==> src/rtl/if_stage_pipelined.sv <==
// ---------------------------------------------------------------------------
// if_stage_pipelined
//
// Instruction-fetch stage for the MIPS pipeline. Owns the PC, presents the
// program-ROM address as a byte offset from TEXT_BASE, and captures the
// fetched instruction, its PC and PC+4 into the IF/ID register together with
// valid/fault flags. Supports stall, flush, redirect, and a small FSM that
// halts fetch after a faulted slot and resumes only on a redirect.
//
// Ports:
//   clk            rising-edge clock
//   reset          asynchronous, active-high
//   stall_i        hold PC and IF/ID
//   flush_i        bubble IF/ID on the next edge
//   redirect_i     load redirect_pc_i into the PC (branch/jump/vector)
//   redirect_pc_i  redirect target
//   imem_rdata_i   ROM data, combinational from imem_addr_o
//   imem_addr_o    pc_o - TEXT_BASE (byte offset into the ROM)
//   pc_o           current PC
//   if_id_instr_o  registered instruction
//   if_id_pc_o     registered PC of that instruction
//   if_id_pc4_o    registered PC+4
//   if_id_valid_o  IF/ID holds a real instruction
//   if_id_fault_o  IF/ID slot faulted (misaligned or out of range)
//   halted_o       FSM is in HALT
//   perf_fetch_o   (IF_PERF_CNT_EN) count of valid IF/ID loads
//   perf_stall_o   (IF_PERF_CNT_EN) count of stalled cycles while running
//   fsm_state_o    debug view of the fetch FSM state
//
// Build option: define IF_PERF_CNT_EN to add the two performance counters
// and their ports. Without it the counters and ports are absent and all
// other behaviour is identical.
// ---------------------------------------------------------------------------
module if_stage_pipelined #(
    parameter int               NBits        = 32,
    parameter int               MEMORY_DEPTH = 512,
    parameter logic [NBits-1:0] TEXT_BASE    = 32'h0040_0000,
    parameter logic [NBits-1:0] RESET_PC     = TEXT_BASE
) (
    input  logic             clk,
    input  logic             reset,
    input  logic             stall_i,
    input  logic             flush_i,
    input  logic             redirect_i,
    input  logic [NBits-1:0] redirect_pc_i,
    input  logic [NBits-1:0] imem_rdata_i,
    output logic [NBits-1:0] imem_addr_o,
    output logic [NBits-1:0] pc_o,
    output logic [NBits-1:0] if_id_instr_o,
    output logic [NBits-1:0] if_id_pc_o,
    output logic [NBits-1:0] if_id_pc4_o,
    output logic             if_id_valid_o,
    output logic             if_id_fault_o,
    output logic             halted_o,
`ifdef IF_PERF_CNT_EN
    output logic [NBits-1:0] perf_fetch_o,
    output logic [NBits-1:0] perf_stall_o,
`endif
    output logic [1:0]       fsm_state_o
);

    // IF/ID slot semantics: if_id_valid_o=1 means the slot carries a real
    // instruction for decode. While stall_i=1 (and no redirect/flush) the slot
    // and the PC hold, so decode sees the same instruction again; a slot is
    // consumed only on an edge where stall_i=0.

    localparam logic [NBits-1:0] ROM_BYTES = NBits'(MEMORY_DEPTH * 4);
    localparam logic [NBits-1:0] PC_STEP   = NBits'(4);

    typedef enum logic [1:0] {
        S_BOOT = 2'd0,
        S_RUN  = 2'd1,
        S_HALT = 2'd2
    } state_t;

    state_t           state;
    state_t           state_next;
    logic [NBits-1:0] pc;
    logic [NBits-1:0] pc_plus4;
    logic [NBits-1:0] offset;
    logic             fault_now;
    logic             fetch_block;
    logic             load_fault;
    logic             load_valid;

    // Offset is computed with NBits wrap, so a PC below TEXT_BASE becomes a
    // huge offset and trips the range check rather than aliasing into the ROM.
    assign offset      = pc - TEXT_BASE;
    assign pc_plus4    = pc + PC_STEP;
    assign fault_now   = (pc[1:0] != 2'b00) | (offset >= ROM_BYTES);
    assign fetch_block = redirect_i | flush_i | (state != S_RUN);
    assign load_fault  = ~fetch_block & ~stall_i & fault_now;
    assign load_valid  = ~fetch_block & ~stall_i & ~fault_now;

    assign imem_addr_o = offset;
    assign pc_o        = pc;

    // ---------------- FSM: state register ----------------
    always_ff @(posedge clk or posedge reset) begin
        if (reset) begin
            state <= S_BOOT;
        end else begin
            state <= state_next;
        end
    end

    // ---------------- FSM: next state ----------------
    always_comb begin
        state_next = state;
        case (state)
            S_BOOT:  state_next = S_RUN;
            S_RUN:   state_next = load_fault ? S_HALT : S_RUN;
            S_HALT:  state_next = redirect_i ? S_RUN : S_HALT;
            default: state_next = S_BOOT;
        endcase
    end

    // ---------------- FSM: outputs ----------------
    always_comb begin
        halted_o    = 1'b0;
        fsm_state_o = state;
        if (state == S_HALT) begin
            halted_o = 1'b1;
        end
    end

    // ---------------- PC ----------------
    // Redirect beats stall; BOOT and HALT hold the PC like a stall. In RUN
    // the PC still advances past a faulting address on the edge that loads
    // the fault, then freezes in HALT.
    always_ff @(posedge clk or posedge reset) begin
        if (reset) begin
            pc <= RESET_PC;
        end else if (redirect_i) begin
            pc <= redirect_pc_i;
        end else if (!stall_i && state == S_RUN) begin
            pc <= pc_plus4;
        end
    end

    // ---------------- IF/ID register ----------------
    // On bubbles the pc/pc4 fields are left as they were; they carry no
    // meaning while valid and fault are both low.
    always_ff @(posedge clk or posedge reset) begin
        if (reset) begin
            if_id_instr_o <= '0;
            if_id_pc_o    <= '0;
            if_id_pc4_o   <= '0;
            if_id_valid_o <= 1'b0;
            if_id_fault_o <= 1'b0;
        end else if (fetch_block) begin
            if_id_instr_o <= '0;
            if_id_valid_o <= 1'b0;
            if_id_fault_o <= 1'b0;
        end else if (stall_i) begin
            if_id_instr_o <= if_id_instr_o;
        end else if (fault_now) begin
            if_id_instr_o <= '0;
            if_id_pc_o    <= pc;
            if_id_pc4_o   <= pc_plus4;
            if_id_valid_o <= 1'b0;
            if_id_fault_o <= 1'b1;
        end else begin
            if_id_instr_o <= imem_rdata_i;
            if_id_pc_o    <= pc;
            if_id_pc4_o   <= pc_plus4;
            if_id_valid_o <= 1'b1;
            if_id_fault_o <= 1'b0;
        end
    end

`ifdef IF_PERF_CNT_EN
    // ---------------- Performance counters ----------------
    always_ff @(posedge clk or posedge reset) begin
        if (reset) begin
            perf_fetch_o <= '0;
            perf_stall_o <= '0;
        end else begin
            if (load_valid) begin
                perf_fetch_o <= perf_fetch_o + NBits'(1);
            end
            if (stall_i && state == S_RUN) begin
                perf_stall_o <= perf_stall_o + NBits'(1);
            end
        end
    end
`endif

endmodule
==> config.mk <==
export PLATFORM = asap7
export DESIGN_NAME = if_stage_pipelined
export DESIGN_NICKNAME = d
export VERILOG_FILES = /design/src/rtl/if_stage_pipelined.sv
export SDC_FILE = /design/constraint.sdc
export NUM_CORES = 1
export LEC_CHECK = 0
export BUFFER_PORTS_ARGS = -buffer_cell BUFx3_ASAP7_75t_R
export CAP_MARGIN = 15
export CORE_UTILIZATION = 45
export CORNER = WC
export CTS_BUF_LIST = BUFx16f_ASAP7_75t_R
export DETAILED_ROUTE_END_ITERATION = 8
export PLACE_DENSITY = 0.7
export SYNTH_ARGS = -nofsm -noshare
export SYNTH_HDL_FRONTEND = slang
export SYNTH_SLANG_ARGS = --single-unit
==> constraint.sdc <==
# times in ps, capacitances in fF
create_clock -name clk -period 1640 [get_ports clk]
set_input_delay 82 -clock clk [delete_from_list [all_inputs] [get_ports clk]]
set_output_delay 82 -clock clk [all_outputs]
set_load 5 [all_outputs]
-- After elaboration in Yosys (flattened, before gate mapping)
Cells that the tools add are included.
- order comparisons: 1
- bitwise operators: 7
- eq/ne operators: 4
- add/subtract/negate cells: 2
- reductions and logical operators: 6
- muxes and demuxes: 15
- operator list (operator ; count):
    32-bit two-way mux ; 5
    32-bit by 3-bit adder with 32-bit output (second input constant) ; 1
    32-bit by 12-bit greater-or-equal comparator with 1-bit output (second input constant) ; 1
    32-bit by 23-bit subtractor with 32-bit output (second input constant) ; 1
    1-bit two-way mux ; 7
    2-bit one-hot mux with 3 select lines ; 1
    2-bit two-way mux ; 2
    2-bit by 1-bit inequality test with 1-bit output (second input constant) ; 2
    2-bit nonzero test ; 2
    1-bit OR ; 3
    1-bit bitwise AND ; 2
    2-bit by 1-bit == test with 1-bit output (second input constant) ; 1
    2-bit == test (second input constant) ; 1
    2-bit logical NOT ; 1
    1-bit inverter ; 2
    2-bit AND reduction ; 1
    1-bit logical AND ; 1
    1-bit logical NOT ; 1
- output and inout bits: 165
- logic and storage cells: 42
- bits of input ports: 69
- register bits after elaboration: 132

-- Depth between registers and ports, before layout
Gate-level depths: netlist (run 1).
- depth after elaboration: 7
- gate-level depth with buffers: 8

-- Least setup slack after synthesis (run 1)
Ideal clock, no wire load.
- path type: register to register
- from: register pc[22], in the netlist pc_o[22]
- to: register if_id_instr_o[0]
- data required time: 1604.3 ps
- arrival: 503.0 ps
- path slack: 1101.3 ps
- stages on the path, launching flop included: 7
- library setup time: 35.7 ps
- buffers on the path: 1
- path through: DFFASRHQNx1 INVx1 AND5x1 OA211x2 AND5x1 BUFx2 AO22x1
- word-level cells in the longest chain between the ends: 6
- ends and longest elaborated chain (item ; RTL line ; source):
    from (decl) ; 78 ; logic [NBits-1:0] pc;
    from (signal assigned) ; 135 ; pc <= redirect_pc_i;
    from (signal assigned) ; 137 ; pc <= pc_plus4;
    32-bit by 23-bit subtractor with 32-bit output ; 88 ; assign offset = pc - TEXT_BASE;
    32-bit by 12-bit greater-or-equal comparator with 1-bit output ; 90 ; assign fault_now = (pc[1:0] != 2'b00) | (offset >= ROM_BYTES);
    1-bit OR ; 90 ;
    32-bit two-way mux ; 157 ; end else if (fault_now) begin
    32-bit two-way mux ; 155 ; end else if (stall_i) begin
    32-bit two-way mux ; 151 ; end else if (fetch_block) begin
    to (signal assigned) ; 156 ; if_id_instr_o <= if_id_instr_o;
    to (signal assigned) ; 164 ; if_id_instr_o <= imem_rdata_i;
    to (decl) ; 49 ; output logic [NBits-1:0] if_id_instr_o,
Every way passes these cells. The select of a mux whose other input is x is not followed.
A chain may end at the register's enable or synchronous reset.

-- Worst setup path in the final report (run 1)
- from: register pc[23], in the netlist pc_o[23]
- to: register if_id_instr_o[3]
The elaborated chain is that of the path after synthesis.

==> reports/metrics.json, run 1 <==
{
  "run_status": "complete, no violations",
  "synthCells": 733,
  "worstSkewPairLatency_ps": 83,
  "layout.cells.most_common": "BUFx3",
  "layout_worst_path_cycle_share": 0.3768,
  "fin_setup_tns_ps": 0,
  "antenna_left": 0,
  "timing.final.hold_violations": 0,
  "m3_length_um": 1164,
  "synth.cell_area_um2": 102.7,
  "gr-usage-all-layers": 0.1078,
  "grt_pass1_wl_um": 4037,
  "dr_wl_m4_um": 369,
  "die_w_um": 17.11,
  "boundaryPins": 234,
  "yosysWarningCount": 1,
  "cts_post_setup_buffers_inserted": 0,
  "drcViolationCount": 0,
  "crit_end": "if_id_instr_o[3]$_DFFE_PP0P_",
  "tritoncts_num_sinks": 130,
  "std_cell_rows": 55,
  "timing.final.setup_violations": 0,
  "worst_r2r_path_depth": 5,
  "worstPathCellList": "AND5x1 -> AND3x1 -> OA211x2 -> AND5x1 -> AO22x1",
  "core_um2": 223.7,
  "maxClockFrequency_ghz": 1.618,
  "critical_path.slowest_cell": "AND5x1",
  "drv.max_cap_violation_count": 0,
  "wire_length_per_cell_after_detailed_routing_um": 2.260,
  "r2r-start": "pc_o[23]$_DFFE_PP0P_",
  "placement.io_buffers": 233,
  "worstPathArrival_ps": 663,
  "num-nets-final": 1109,
  "cts.hold.buffers_added": 0,
  "grt_start_max_net_pins": 61,
  "cts_tree": "done",
  "cp_data_required_time_ps": 1685,
  "area_growth_syn_to_layout_pct": 30.51,
  "clock_tree.buffer_depth": 2,
  "ys_seq_area_frac": 0.4797,
  "reg2reg_to": "if_id_instr_o[3]$_DFFE_PP0P_",
  "critical_path.startpoint_type": "register",
  "clock_slew_at_the_register_clock_pins_of_the_worst_setup_and_hold_paths_ps": 18,
  "syn-mean-instance-area_um2": 0.1402,
  "detailroute.via_count": 8118,
  "postCtsResizedCells": 0,
  "dr.pass1.iters": 4,
  "htree_num_levels": 4,
  "detail_route.vias_per_cell": 6.980,
  "floorplan.die_area_um2": 292.7,
  "final_cell_mix": "BUFx3 (235), INVx1 (137), DFFASRHQNx1 (130), TIEHIx1 (130), OR3x1 (58)",
  "initial_utilization": 0.4592,
  "yosys.cell_types.count": 31,
  "finalCriticalPeriod_ps": 617.9,
  "detailedRoute.firstIterationViolations": 169,
  "rsz0062_at_grt": "no",
  "ff2ff_setup_slack_ps": 1022,
  "place.detailed.hpwl_um": 1950,
  "gr-total-overflow": 0,
  "worst_setup_path_startpoint": "pc_o[23]$_DFFE_PP0P_",
  "leakagePower_uw": 1.395,
  "share_of_layout_cells_above_drive_strength_1": 0.3884,
  "timing.clock.skew_ps": 7.614,
  "path_common_cell": "AND5x1",
  "vdd_ir_drop_max_uv": 953.0,
  "die_y_um": 17.11,
  "detail_route.wirelength.m2_um": 1001,
  "first_global_vias": 7115,
  "fillerInstances": 1207,
  "whs_ps": 26.74,
  "yosys_register_bits": 130,
  "cts_inserted_buffers": 17,
  "drt-total-wl_um": 2628,
  "final-max-slew-violation-count": 0,
  "max-slew-margin-rel": 0.09703,
  "crit_fanout": 33,
  "antenna_cells": 0,
  "max_slew.worst_pin.slew_ps": 289.0,
  "worst_setup_path_end_kind": "register",
  "cts.root.buffer_cell": "BUFx16f",
  "cellPowerDensity_nw_per_um2": 1985,
  "replace_congestion": 0.5635,
  "cpPeakStageDelay_ps": 171,
  "hold_crit_path_type": "primary input to register",
  "timing_worst_setup_path_type": "register to register"
}
## routing by layer
layer	up-vias	track usage	share of wire
M2	4405	0.2706	0.38
M4	130	0.04213	0.14
M1	2892	-	-
M7	-	0	0
M3	691	0.1920	0.44
M6	0	0	0
M5	0	0.03024	0.035
## cell families (layout without fill, tap and decap cells)
kind of cell / after synthesis / after routing / share of synthesized area
and+or+nand+nor: 193 / 193 / 0.1736
other: 1 / 130 / 0.0004258
DFF: 130 / 130 / 0.4797
AOI/OAI and AO/OA: 167 / 167 / 0.1909
xor gates and xnor gates: 25 / 25 / 0.03903
buffers and inverters: 217 / 408 / 0.1164
## stage by stage
step | setup slack [ps] | instances | area (um2) | utilization | total power, uW
global placement | 1034 | 1131 | 126.5 | 0.5653 | 168.3
CTS | 1028 | 1163 | 134.1 | 0.5993 | 267.3
finish | 1022 | 1163 | 134.1 | 0.5993 | 266.2
global route | 1002 | 1163 | 134.1 | 0.5993 | 273.5
floorplan | 767.5 | 862 | 108.4 | - | 142.0
detailed placement | 1032 | 1131 | 126.5 | 0.5653 | 168.7
## state kept, by name, summed over array words and instances, names as in the netlist
signal         flops
if_id_pc_o        32
if_id_pc4_o       30
if_id_instr_o     32
if_id_fault_o      1
fsm_state_o        2
pc_o              32
if_id_valid_o      1
## layout make-up
class                           count  area, um2  area share
Multi-Input combinational cell    385      41.45      0.3092
Clock buffer                       17      5.453     0.04067
Sequential cell                   130      49.28      0.3676
Inverter                          138      6.080     0.04535
Timing Repair Buffer              238      20.78      0.1550
Tap cell                          110      3.208     0.02392
Clock inverter                     15      2.143     0.01599
Tie cell                          130      5.686     0.04241
## synth_stat cells (all sizes together)
| master | instances | share of area |
|---|---|---|
| DFFASRHQN | 130 | 0.48 |
| NOR2 | 8 | 0.0068 |
| AO21 | 43 | 0.037 |
| XOR2 | 1 | 0.0016 |
| XNOR2 | 24 | 0.037 |
| AO22 | 45 | 0.057 |
| AND3 | 18 | 0.015 |
| AO211 | 1 | 0.0023 |
| NAND2 | 17 | 0.014 |
| OR2 | 12 | 0.010 |
| OAI22 | 2 | 0.0028 |
| AO32 | 1 | 0.0011 |
| AND2 | 41 | 0.035 |
| OA21 | 40 | 0.040 |
| INV | 138 | 0.059 |
| OR5 | 8 | 0.0091 |
| AO222 | 2 | 0.0034 |
| AO31 | 8 | 0.018 |
| AO221 | 3 | 0.0043 |
| AND4 | 6 | 0.0060 |
| AND5 | 10 | 0.011 |
| AOI21 | 1 | 0.0011 |
| OA211 | 9 | 0.010 |
| OR3 | 58 | 0.049 |
| NOR3 | 2 | 0.0031 |
| OAI21 | 12 | 0.014 |
| TIEHI | 1 | 0.00043 |
| BUF | 79 | 0.058 |
| OR4 | 13 | 0.013 |
## critical path, delay by kind of cell, from the launching register on
kind	cells	cell delay, ps
AO/OA/AOI/OAI	2	112
flip-flops	1	142
AND/OR/NAND/NOR	3	318
## where the power goes
| part | internal, uW | total [uW] | switching [uW] |
|---|---|---|---|
| Combinational | 36.7 | 88.5 | 50.9 |
| Sequential | 71.8 | 78.9 | 6.85 |
| Clock | 59.9 | 98.7 | 38.7 |
| Total | 168 | 266 | 96.4 |
## how the worst min path moves through the flow
stage	startpoint	slack, ps	endpoint	depth (start not counted)
floorplan	if_id_pc4_o[16]$_DFFE_PP0P_	79	if_id_pc4_o[16]$_DFFE_PP0P_	1
global placement	if_id_pc4_o[16]$_DFFE_PP0P_	85	if_id_pc4_o[16]$_DFFE_PP0P_	1
detailed placement	if_id_pc4_o[16]$_DFFE_PP0P_	83	if_id_pc4_o[16]$_DFFE_PP0P_	1
CTS	imem_rdata_i[18]	24	if_id_instr_o[18]$_DFFE_PP0P_	2
global route	redirect_pc_i[12]	24	pc_o[12]$_DFFE_PP0P_	2
finish	imem_rdata_i[18]	27	if_id_instr_o[18]$_DFFE_PP0P_	2
Power figures use the tool's default switching activity.
==> run 2, diff against run 1 <==
--- a/config.mk
+++ b/config.mk
@@ -11,7 +11,7 @@
 export CORNER = WC
 export CTS_BUF_LIST = BUFx16f_ASAP7_75t_R
 export DETAILED_ROUTE_END_ITERATION = 8
-export PLACE_DENSITY = 0.7
+export PLACE_DENSITY = 0.73
 export SYNTH_ARGS = -nofsm -noshare
 export SYNTH_HDL_FRONTEND = slang
 export SYNTH_SLANG_ARGS = --single-unit
==> constraint.sdc (replaced) <==
# times in ps, capacitances in fF
create_clock -name clk -period 540 [get_ports clk]
set_input_delay 27 -clock clk [delete_from_list [all_inputs] [get_ports clk]]
set_output_delay 27 -clock clk [all_outputs]
set_load 5 [all_outputs]
==> run 2 against run 1 <==
  * Register-to-register slack lost 1000 ps
  * Combinational power grew to 3.2 times the previous value
  * Sequential power grew to 3.0 times the previous value
  * Global-route usage grew 0.73 points
  * Flip-flop and latch count is the same
  * Worst hold slack lost 24 ps
  * Worst setup slack lost 1000 ps
  * Maximum frequency grew 18%
  * Core utilization grew 3.7 points
  * First-iteration DRC count grew 42%
  * Critical path depth grew 1
==> reports/metrics.json, run 2 (synthesis results as in run 1) <==
{
  "critical_path.startpoint_type": "register",
  "clock_tree.buffer_depth": {"value": 2, "change": "unchanged"},
  "vdd_ir_drop_max": {"value": 2871, "unit": "uV", "change": "+200%"},
  "dr.pass1.iters": {"value": 3, "change": "-1"},
  "hold_end": "if_id_instr_o[27]$_DFFE_PP0P_",
  "worstSkewPairLatency": {"value": 83, "unit": "ps", "change": "about the same"},
  "htree_num_levels": {"value": 4, "change": "unchanged"},
  "cpPeakStageDelay": {"value": 119, "unit": "ps", "change": "-52 ps"},
  "gr-usage-all-layers": {"value": 0.1151, "change": "+0.007257"},
  "placement.io_buffers": {"value": 233, "change": "unchanged"},
  "max-slew-margin-rel": {"value": 0.2463, "change": "+0.1493"},
  "layout.cells.most_common": "BUFx3",
  "detailroute.via_count": {"value": 8628, "change": "+6.3%"},
  "num-nets-final": {"value": 1228, "change": "+11%"},
  "worstPathArrival": {"value": 568, "unit": "ps", "change": "-95 ps"},
  "worstPathCellList": "AND5x1 -> AND3x1 -> OA211x2 -> AND5x1 -> BUFx3 -> AO22x1",
  "core": {"value": 223.7, "unit": "um2", "change": "unchanged"},
  "rsz0062_at_grt": "no",
  "grt_pass1_wl": {"value": 4309, "unit": "um", "change": "+6.7%"},
  "crit_fanout": {"value": 33, "change": "unchanged"},
  "path_common_cell": "AND5x1",
  "max_slew.worst_pin.slew": {"value": 241.2, "unit": "ps", "change": "-47.78 ps"},
  "area_growth_syn_to_layout_pct": 38.49,
  "timing_worst_setup_path_type": "register to register",
  "combinationalPowerShare": {"value": 0.353, "change": "+0.020"},
  "timing.final.setup_violations": {"value": 0, "change": "unchanged"},
  "cellPowerDensity": {"value": 5719, "unit": "nW/um2", "change": "+190%"},
  "share_of_layout_cells_above_drive_strength_1": {"value": 0.4505, "change": "+0.06210"},
  "die_y": {"value": 17.11, "unit": "um", "change": "unchanged"},
  "final_cell_mix": "BUFx3 (237), INVx1 (137), DFFASRHQNx1 (130), TIEHIx1 (130), BUFx2 (119)",
  "gr-total-overflow": {"value": 0, "change": "unchanged"},
  "ff2ff_setup_slack": {"value": 17, "unit": "ps", "change": "-1006 ps"},
  "antenna_cells": {"value": 0, "change": "unchanged"},
  "timing.final.hold_violations": {"value": 0, "change": "unchanged"},
  "detail_route.wirelength.m2": {"value": 1059, "unit": "um", "change": "+5.8%"},
  "std_cell_rows": {"value": 55, "change": "unchanged"},
  "r2r-start": "pc_o[26]$_DFFE_PP0P_",
  "worst_setup_path_end_kind": "register",
  "critical_path.top_delay_family": "simple AND/OR/NAND/NOR gates",
  "timing.hold.worst_path_depth": {"value": 3, "change": "+1"},
  "maxClockFrequency": {"value": 1.910, "unit": "GHz", "change": "+18%"},
  "final-max-slew-violation-count": {"value": 0, "change": "unchanged"},
  "power_frac_seq": {"value": 0.287, "change": "-0.010"},
  "critical_path.slowest_cell": "DFFASRHQNx1",
  "top_usage_layer": "M2",
  "drcViolationCount": {"value": 0, "change": "unchanged"},
  "wire_length_per_cell_after_detailed_routing": {"value": 2.182, "unit": "um", "change": "-3.4%"},
  "run_status": "complete, no violations",
  "leakagePower": {"value": 1.515, "unit": "uW", "change": "+8.6%"},
  "worst_r2r_path_depth": {"value": 6, "change": "+1"},
  "place.detailed.hpwl": {"value": 2037, "unit": "um", "change": "+4.5%"},
  "reg2reg_to": "if_id_instr_o[30]$_DFFE_PP0P_",
  "switching_power_as_a_share_of_total_power": {"value": 0.3610, "change": "-0.001233"},
  "antenna_left": {"value": 0, "change": "unchanged"},
  "hold_crit_path_type": "primary input to register",
  "layout_worst_path_cycle_share": {"value": 0.9693, "change": "+0.5925"},
  "min_from": "imem_rdata_i[27]",
  "drt-total-wl": {"value": 2797, "unit": "um", "change": "+6.4%"},
  "cp_num_buf_inv": {"value": 1, "change": "+1"},
  "detail_route.vias_per_cell": {"value": 6.730, "change": "-3.6%"},
  "finalCriticalPeriod": {"value": 523.4, "unit": "ps", "change": "-94.48 ps"},
  "floorplan.die_area": {"value": 292.7, "unit": "um2", "change": "unchanged"},
  "initial_utilization": {"value": 0.4592, "change": "unchanged"},
  "detailedRoute.firstIterationViolations": {"value": 240, "change": "+42%"},
  "dr_wl_m4": {"value": 334, "unit": "um", "change": "-9.5%"},
  "tritoncts_num_sinks": {"value": 130, "change": "unchanged"},
  "worstSetupPathDepth": {"value": 6, "change": "+1"},
  "m3_length": {"value": 1304, "unit": "um", "change": "+12%"},
  "replace_congestion": {"value": 0.5674, "change": "+0.69%"},
  "p_int": {"value": 518.4, "unit": "uW", "change": "+210%"},
  "timing.clock.skew": {"value": 7.513, "unit": "ps", "change": "-0.1011 ps"},
  "clock_power_share": {"value": 0.361, "change": "-0.010"},
  "p_sw": {"value": 293.7, "unit": "uW", "change": "+200%"},
  "grt_use_m3": {"value": 0.2160, "change": "+0.02399"},
  "fin_setup_tns": {"value": 0, "unit": "ps", "change": "unchanged"},
  "grt_use_m4": {"value": 0.04003, "change": "-0.002107"},
  "die_w": {"value": 17.11, "unit": "um", "change": "unchanged"},
  "cts_tree": "done",
  "grt_start_max_net_pins": {"value": 72, "change": "+18%"},
  "groute.layer.m2.usage": {"value": 0.2801, "change": "+0.009496"},
  "cts.root.buffer_cell": "BUFx16f",
  "cts_inserted_buffers": {"value": 17, "change": "unchanged"},
  "first_global_vias": {"value": 7849, "change": "+10%"},
  "boundaryPins": {"value": 234, "change": "unchanged"},
  "postCtsResizedCells": {"value": 0, "change": "unchanged"},
  "cp_data_required_time": {"value": 585, "unit": "ps", "change": "-1100 ps"},
  "drv.max_cap_violation_count": {"value": 0, "change": "unchanged"},
  "p_total": {"value": 813.6, "unit": "uW", "change": "+210%"},
  "clock_slew_at_the_register_clock_pins_of_the_worst_setup_and_hold_paths": {"value": 17, "unit": "ps", "change": "about the same"}
}
[run 2: cell types whose count changed in the layout (fill, tap and decap cells not counted), sizes merged]
cell and change:
INV +2, BUF +119, CKINVDC -2
[run 2: worst reg2reg max path: cells and delay by family, from the launching register on]
family / cells / stage delay (ps)
compound gates: 2 / 97
buf+inv: 1 / 67
flops: 1 / 119
simple gates: 3 / 204
[run 2: power by group through the flow]
stage	Combinational, uW	Sequential (uW)	Clock (uW)
after global placement	277	235	0
after global routing	298	235	303
after CTS	288	233	295
after floorplan	194	235	0
after detailed placement	278	236	0
final	287	233	294
[run 2: metal layers]
metal,share of wire,up-vias
M2,0.38,4682
M1,-,3130
M4,0.12,141
M7,0,-
M3,0.47,675
M6,0,0
M5,0.035,0
[run 2: worst max-delay path by stage]
stage,from,slack (ps),end
2_1_floorplan,pc_o[22]$_DFFE_PP1P_,1,if_id_instr_o[0]$_DFFE_PP0P_
6_report,pc_o[26]$_DFFE_PP0P_,17,if_id_instr_o[30]$_DFFE_PP0P_
3_5_place_dp,pc_o[26]$_DFFE_PP0P_,34,if_id_instr_o[30]$_DFFE_PP0P_
4_1_cts,pc_o[26]$_DFFE_PP0P_,23,if_id_instr_o[30]$_DFFE_PP0P_
3_3_place_gp,pc_o[26]$_DFFE_PP0P_,47,if_id_instr_o[26]$_DFFE_PP0P_
5_1_grt,pc_o[26]$_DFFE_PP0P_,6,if_id_instr_o[30]$_DFFE_PP0P_
[run 2: cell type report]
type / count / area (um2)
fillers: 1142 / 81.46
repair buffers: 357 / 29.55
inverters: 138 / 6.094
tie cells: 130 / 5.686
clock buffers: 17 / 5.453
multi-input cells: 385 / 41.45
flip-flops and latches: 130 / 49.28
clock inverters: 15 / 1.545
well taps: 110 / 3.208
[run 2: timing repair]
| item | in CTS | in global routing |
|---|---|---|
| setup buffers | 0 | 0 |
| hold endpoints to repair | 67 | 0 |
| hold buffers | 89 | 0 |
[run 2: stage by stage]
| step | setup WS (ps) | cell area [um2] | util | std cells | hold WS [ps] |
|---|---|---|---|---|---|
| after floorplan | 1.254 | 108.4 | - | 862 | 32.62 |
| after global placement | 46.52 | 128.8 | 0.5756 | 1161 | 59.50 |
| after detailed placement | 33.78 | 128.8 | 0.5756 | 1161 | 60.01 |
| after CTS | 23.44 | 142.3 | 0.6359 | 1282 | 0.07412 |
| after global routing | 6.481 | 142.3 | 0.6359 | 1282 | 0.8810 |
| final | 16.57 | 142.3 | 0.6359 | 1282 | 2.552 |
==> run 3, diff against run 2 <==
--- a/config.mk
+++ b/config.mk
@@ -12,6 +12,7 @@
 export CTS_BUF_LIST = BUFx16f_ASAP7_75t_R
 export DETAILED_ROUTE_END_ITERATION = 8
 export PLACE_DENSITY = 0.73
+export REMOVE_ABC_BUFFERS = 1
 export SYNTH_ARGS = -nofsm -noshare
 export SYNTH_HDL_FRONTEND = slang
 export SYNTH_SLANG_ARGS = --single-unit
==> run 3 against run 2 <==
  * Combinational power fell by 1%
  * Routed wire length fell by 4.0%
  * Sequential power barely moved
  * Design area fell by 1.6%
  * Critical path type unchanged
  * Flip-flop and latch count did not move
  * Clock power fell by 6.8%
  * Cell count fell by 2.0%
  * Global-route usage fell by 0.59 points
  * Clock skew fell by 0.40 ps
  * Largest cell class unchanged
  * Critical endpoint is now if_id_pc4_o[24]$_DFFE_PP0P_
==> reports/metrics.json, run 3 (synthesis results as in run 1) <==
{
  "post_dp_cell_area": {"value": 128.9, "unit": "um2", "change": "about the same"},
  "crit_fanout": {"value": 12, "change": "-64%"},
  "rsz0062_at_grt": "no",
  "finalCriticalPeriod": {"value": 515.1, "unit": "ps", "change": "-8.334 ps"},
  "layout.cells.most_common": "BUFx3",
  "layout_worst_path_cycle_share": {"value": 0.9539, "change": "-0.01543"},
  "critical_path.startpoint_type": "register",
  "leakagePower": {"value": 1.482, "unit": "uW", "change": "-2.1%"},
  "htree_num_levels": {"value": 4, "change": "unchanged"},
  "timing.final.setup_violations": {"value": 0, "change": "unchanged"},
  "critical_path.top_delay_family": "simple AND/OR/NAND/NOR gates",
  "detailroute.via_count": {"value": 8434, "change": "-2.2%"},
  "run_status": "complete, no violations",
  "core": {"value": 223.7, "unit": "um2", "change": "unchanged"},
  "worstPathCellList": "OR5x1 -> OR3x1 -> OR3x1 -> OR5x1 -> OA211x2",
  "std_cell_rows": {"value": 55, "change": "unchanged"},
  "die_w": {"value": 17.11, "unit": "um", "change": "unchanged"},
  "p_total": {"value": 789.8, "unit": "uW", "change": "-2.9%"},
  "wire_length_per_cell_after_detailed_routing": {"value": 2.136, "unit": "um", "change": "-2.1%"},
  "floorplan.die_area": {"value": 292.7, "unit": "um2", "change": "unchanged"},
  "postCtsResizedCells": {"value": 0, "change": "unchanged"},
  "first_global_vias": {"value": 7727, "change": "-1.6%"},
  "antenna_left": {"value": 0, "change": "unchanged"},
  "boundaryPins": {"value": 234, "change": "unchanged"},
  "cellPowerDensity": {"value": 5644, "unit": "nW/um2", "change": "-1.3%"},
  "tritoncts_num_sinks": {"value": 130, "change": "unchanged"},
  "detail_route.wirelength.m2": {"value": 982, "unit": "um", "change": "-7.3%"},
  "timing.final.hold_violations": {"value": 0, "change": "unchanged"},
  "final_util": {"value": 0.6255, "change": "-0.01043"},
  "worstSkewPairLatency": {"value": 81, "unit": "ps", "change": "about the same"},
  "placement.io_buffers": {"value": 233, "change": "unchanged"},
  "dr.pass1.iters": {"value": 3, "change": "unchanged"},
  "finalInstanceArea": {"value": 139.9, "unit": "um2", "change": "-1.6%"},
  "initial_utilization": {"value": 0.4592, "change": "unchanged"},
  "max_slew.worst_pin.slew": {"value": 262.4, "unit": "ps", "change": "+21.26 ps"},
  "hold_crit_path_type": "primary input to register",
  "cp_num_buf_inv": {"value": 0, "change": "-1"},
  "cts_inserted_buffers": {"value": 17, "change": "unchanged"},
  "final-max-slew-violation-count": {"value": 0, "change": "unchanged"},
  "timing_worst_setup_path_type": "register to register",
  "replace_congestion": {"value": 0.5475, "change": "-3.5%"},
  "drcViolationCount": {"value": 0, "change": "unchanged"},
  "cts_post_setup_buffers_inserted": {"value": 0, "change": "unchanged"},
  "detail_route.vias_per_cell": {"value": 6.710, "change": "-0.30%"},
  "num-nets-final": {"value": 1204, "change": "-2.0%"},
  "final_cell_mix": "BUFx3 (235), INVx1 (139), DFFASRHQNx1 (130), TIEHIx1 (130), BUFx2 (95)",
  "maxClockFrequency": {"value": 1.941, "unit": "GHz", "change": "+1.6%"},
  "antenna_cells": {"value": 0, "change": "unchanged"},
  "drv.max_cap_violation_count": {"value": 0, "change": "unchanged"},
  "m3_length": {"value": 1249, "unit": "um", "change": "-4.2%"},
  "dr_wl_m4": {"value": 370, "unit": "um", "change": "+11%"},
  "gr-total-overflow": {"value": 0, "change": "unchanged"},
  "place.detailed.hpwl": {"value": 1939, "unit": "um", "change": "-4.8%"},
  "die_y": {"value": 17.11, "unit": "um", "change": "unchanged"},
  "critical_path.slowest_cell": "OR5x1",
  "worst_setup_path_end_kind": "register",
  "clock_slew_at_the_register_clock_pins_of_the_worst_setup_and_hold_paths": {"value": 16, "unit": "ps", "change": "-2 ps"},
  "cts.root.buffer_cell": "BUFx16f",
  "cts_tree": "done",
  "cpPeakStageDelay": {"value": 101, "unit": "ps", "change": "-18 ps"},
  "cp_data_required_time": {"value": 607, "unit": "ps", "change": "+22 ps"},
  "area_growth_syn_to_layout_pct": 36.22,
  "max-slew-margin-rel": {"value": 0.1799, "change": "-0.06643"},
  "fillerInstances": {"value": 1150, "change": "+0.70%"},
  "timing.clock.skew": {"value": 7.116, "unit": "ps", "change": "-0.3970 ps"},
  "grt_start_max_net_pins": {"value": 62, "change": "-14%"},
  "share_of_layout_cells_above_drive_strength_1": {"value": 0.4368, "change": "-0.01372"},
  "drt-total-wl": {"value": 2685, "unit": "um", "change": "-4.0%"},
  "grt_pass1_wl": {"value": 4113, "unit": "um", "change": "-4.5%"},
  "worstPathArrival": {"value": 582, "unit": "ps", "change": "+14 ps"},
  "gr-usage-all-layers": {"value": 0.1092, "change": "-0.005912"},
  "detailedRoute.firstIterationViolations": {"value": 142, "change": "-41%"},
  "clock_tree.buffer_depth": {"value": 2, "change": "unchanged"},
  "vdd_ir_drop_max": {"value": 2778, "unit": "uV", "change": "-3.2%"}
}
-- run 3: what timing repair did --
action | 4_1_cts | 5_1_grt
endpoints found under the setup margin | 0 | 0
hold buffers | 63 | 1
endpoints found under the hold margin | 59 | 1
-- run 3: final timing paths --
| path | from | slack [ps] | to | depth (start not counted) |
|---|---|---|---|---|
| worst min register to register | if_id_fault_o$_DFFE_PP0P_ | 82 | if_id_fault_o$_DFFE_PP0P_ | 1 |
| max in group asynchronous | reset | 350 | if_id_instr_o[10]$_DFFE_PP0P_ | 4 |
| worst max-delay path | pc_o[4]$_DFFE_PP0P_ | 25 | if_id_pc4_o[24]$_DFFE_PP0P_ | 5 |
| min in group asynchronous | reset | 10 | if_id_instr_o[5]$_DFFE_PP0P_ | 3 |
| worst min-delay path | redirect_pc_i[17] | 3 | pc_o[17]$_DFFE_PP0P_ | 3 |
| worst max register to register | pc_o[4]$_DFFE_PP0P_ | 25 | if_id_pc4_o[24]$_DFFE_PP0P_ | 5 |
-- run 3: power breakdown --
group          switching [uW]  internal (uW)  leakage, uW
sequential               14.6            218        0.293
clock                    99.8            174        0.133
combinational             162            119         1.06
total                     277            512         1.48
-- run 3: layer usage --
metal	vias up	track usage	part of all wire
M7	-	0	0
M6	0	0	0
M5	0	0.02847	0.031
M4	110	0.04700	0.14
M3	683	0.2060	0.47
M2	4560	0.2580	0.37
M1	3081	-	-
-- run 3: metrics by stage --
step | worst slack [ps] | instances | hold WS, ps | setup TNS [ps]
final | 24.91 | 1257 | 3.445 | 0
after global routing | 20.15 | 1257 | 0.5284 | 0
after CTS | 27.53 | 1256 | 0.08880 | 0
after detailed placement | 35.20 | 1162 | 60.27 | 0
after global placement | 39.52 | 1162 | 59.79 | 0
after floorplan | -374.9 | 783 | 19.05 | -40678
-- run 3: worst min-delay path, stage by stage --
cell    delay [ps]
BUFx3           21
AO22x1          30
AO21x1          27
-- run 3: area by class of cell --
| type | count | area, um2 | share of cell area |
|---|---|---|---|
| flip-flops and latches | 130 | 49.28 | 0.3522 |
| clock buffers | 17 | 5.453 | 0.03897 |
| repair buffers | 333 | 27.86 | 0.1991 |
| clock inverters | 14 | 0.9185 | 0.006564 |
| multi-input cells | 385 | 41.45 | 0.2962 |
| inverters | 138 | 6.080 | 0.04345 |
| well taps | 110 | 3.208 | 0.02292 |
| tie cells | 130 | 5.686 | 0.04063 |
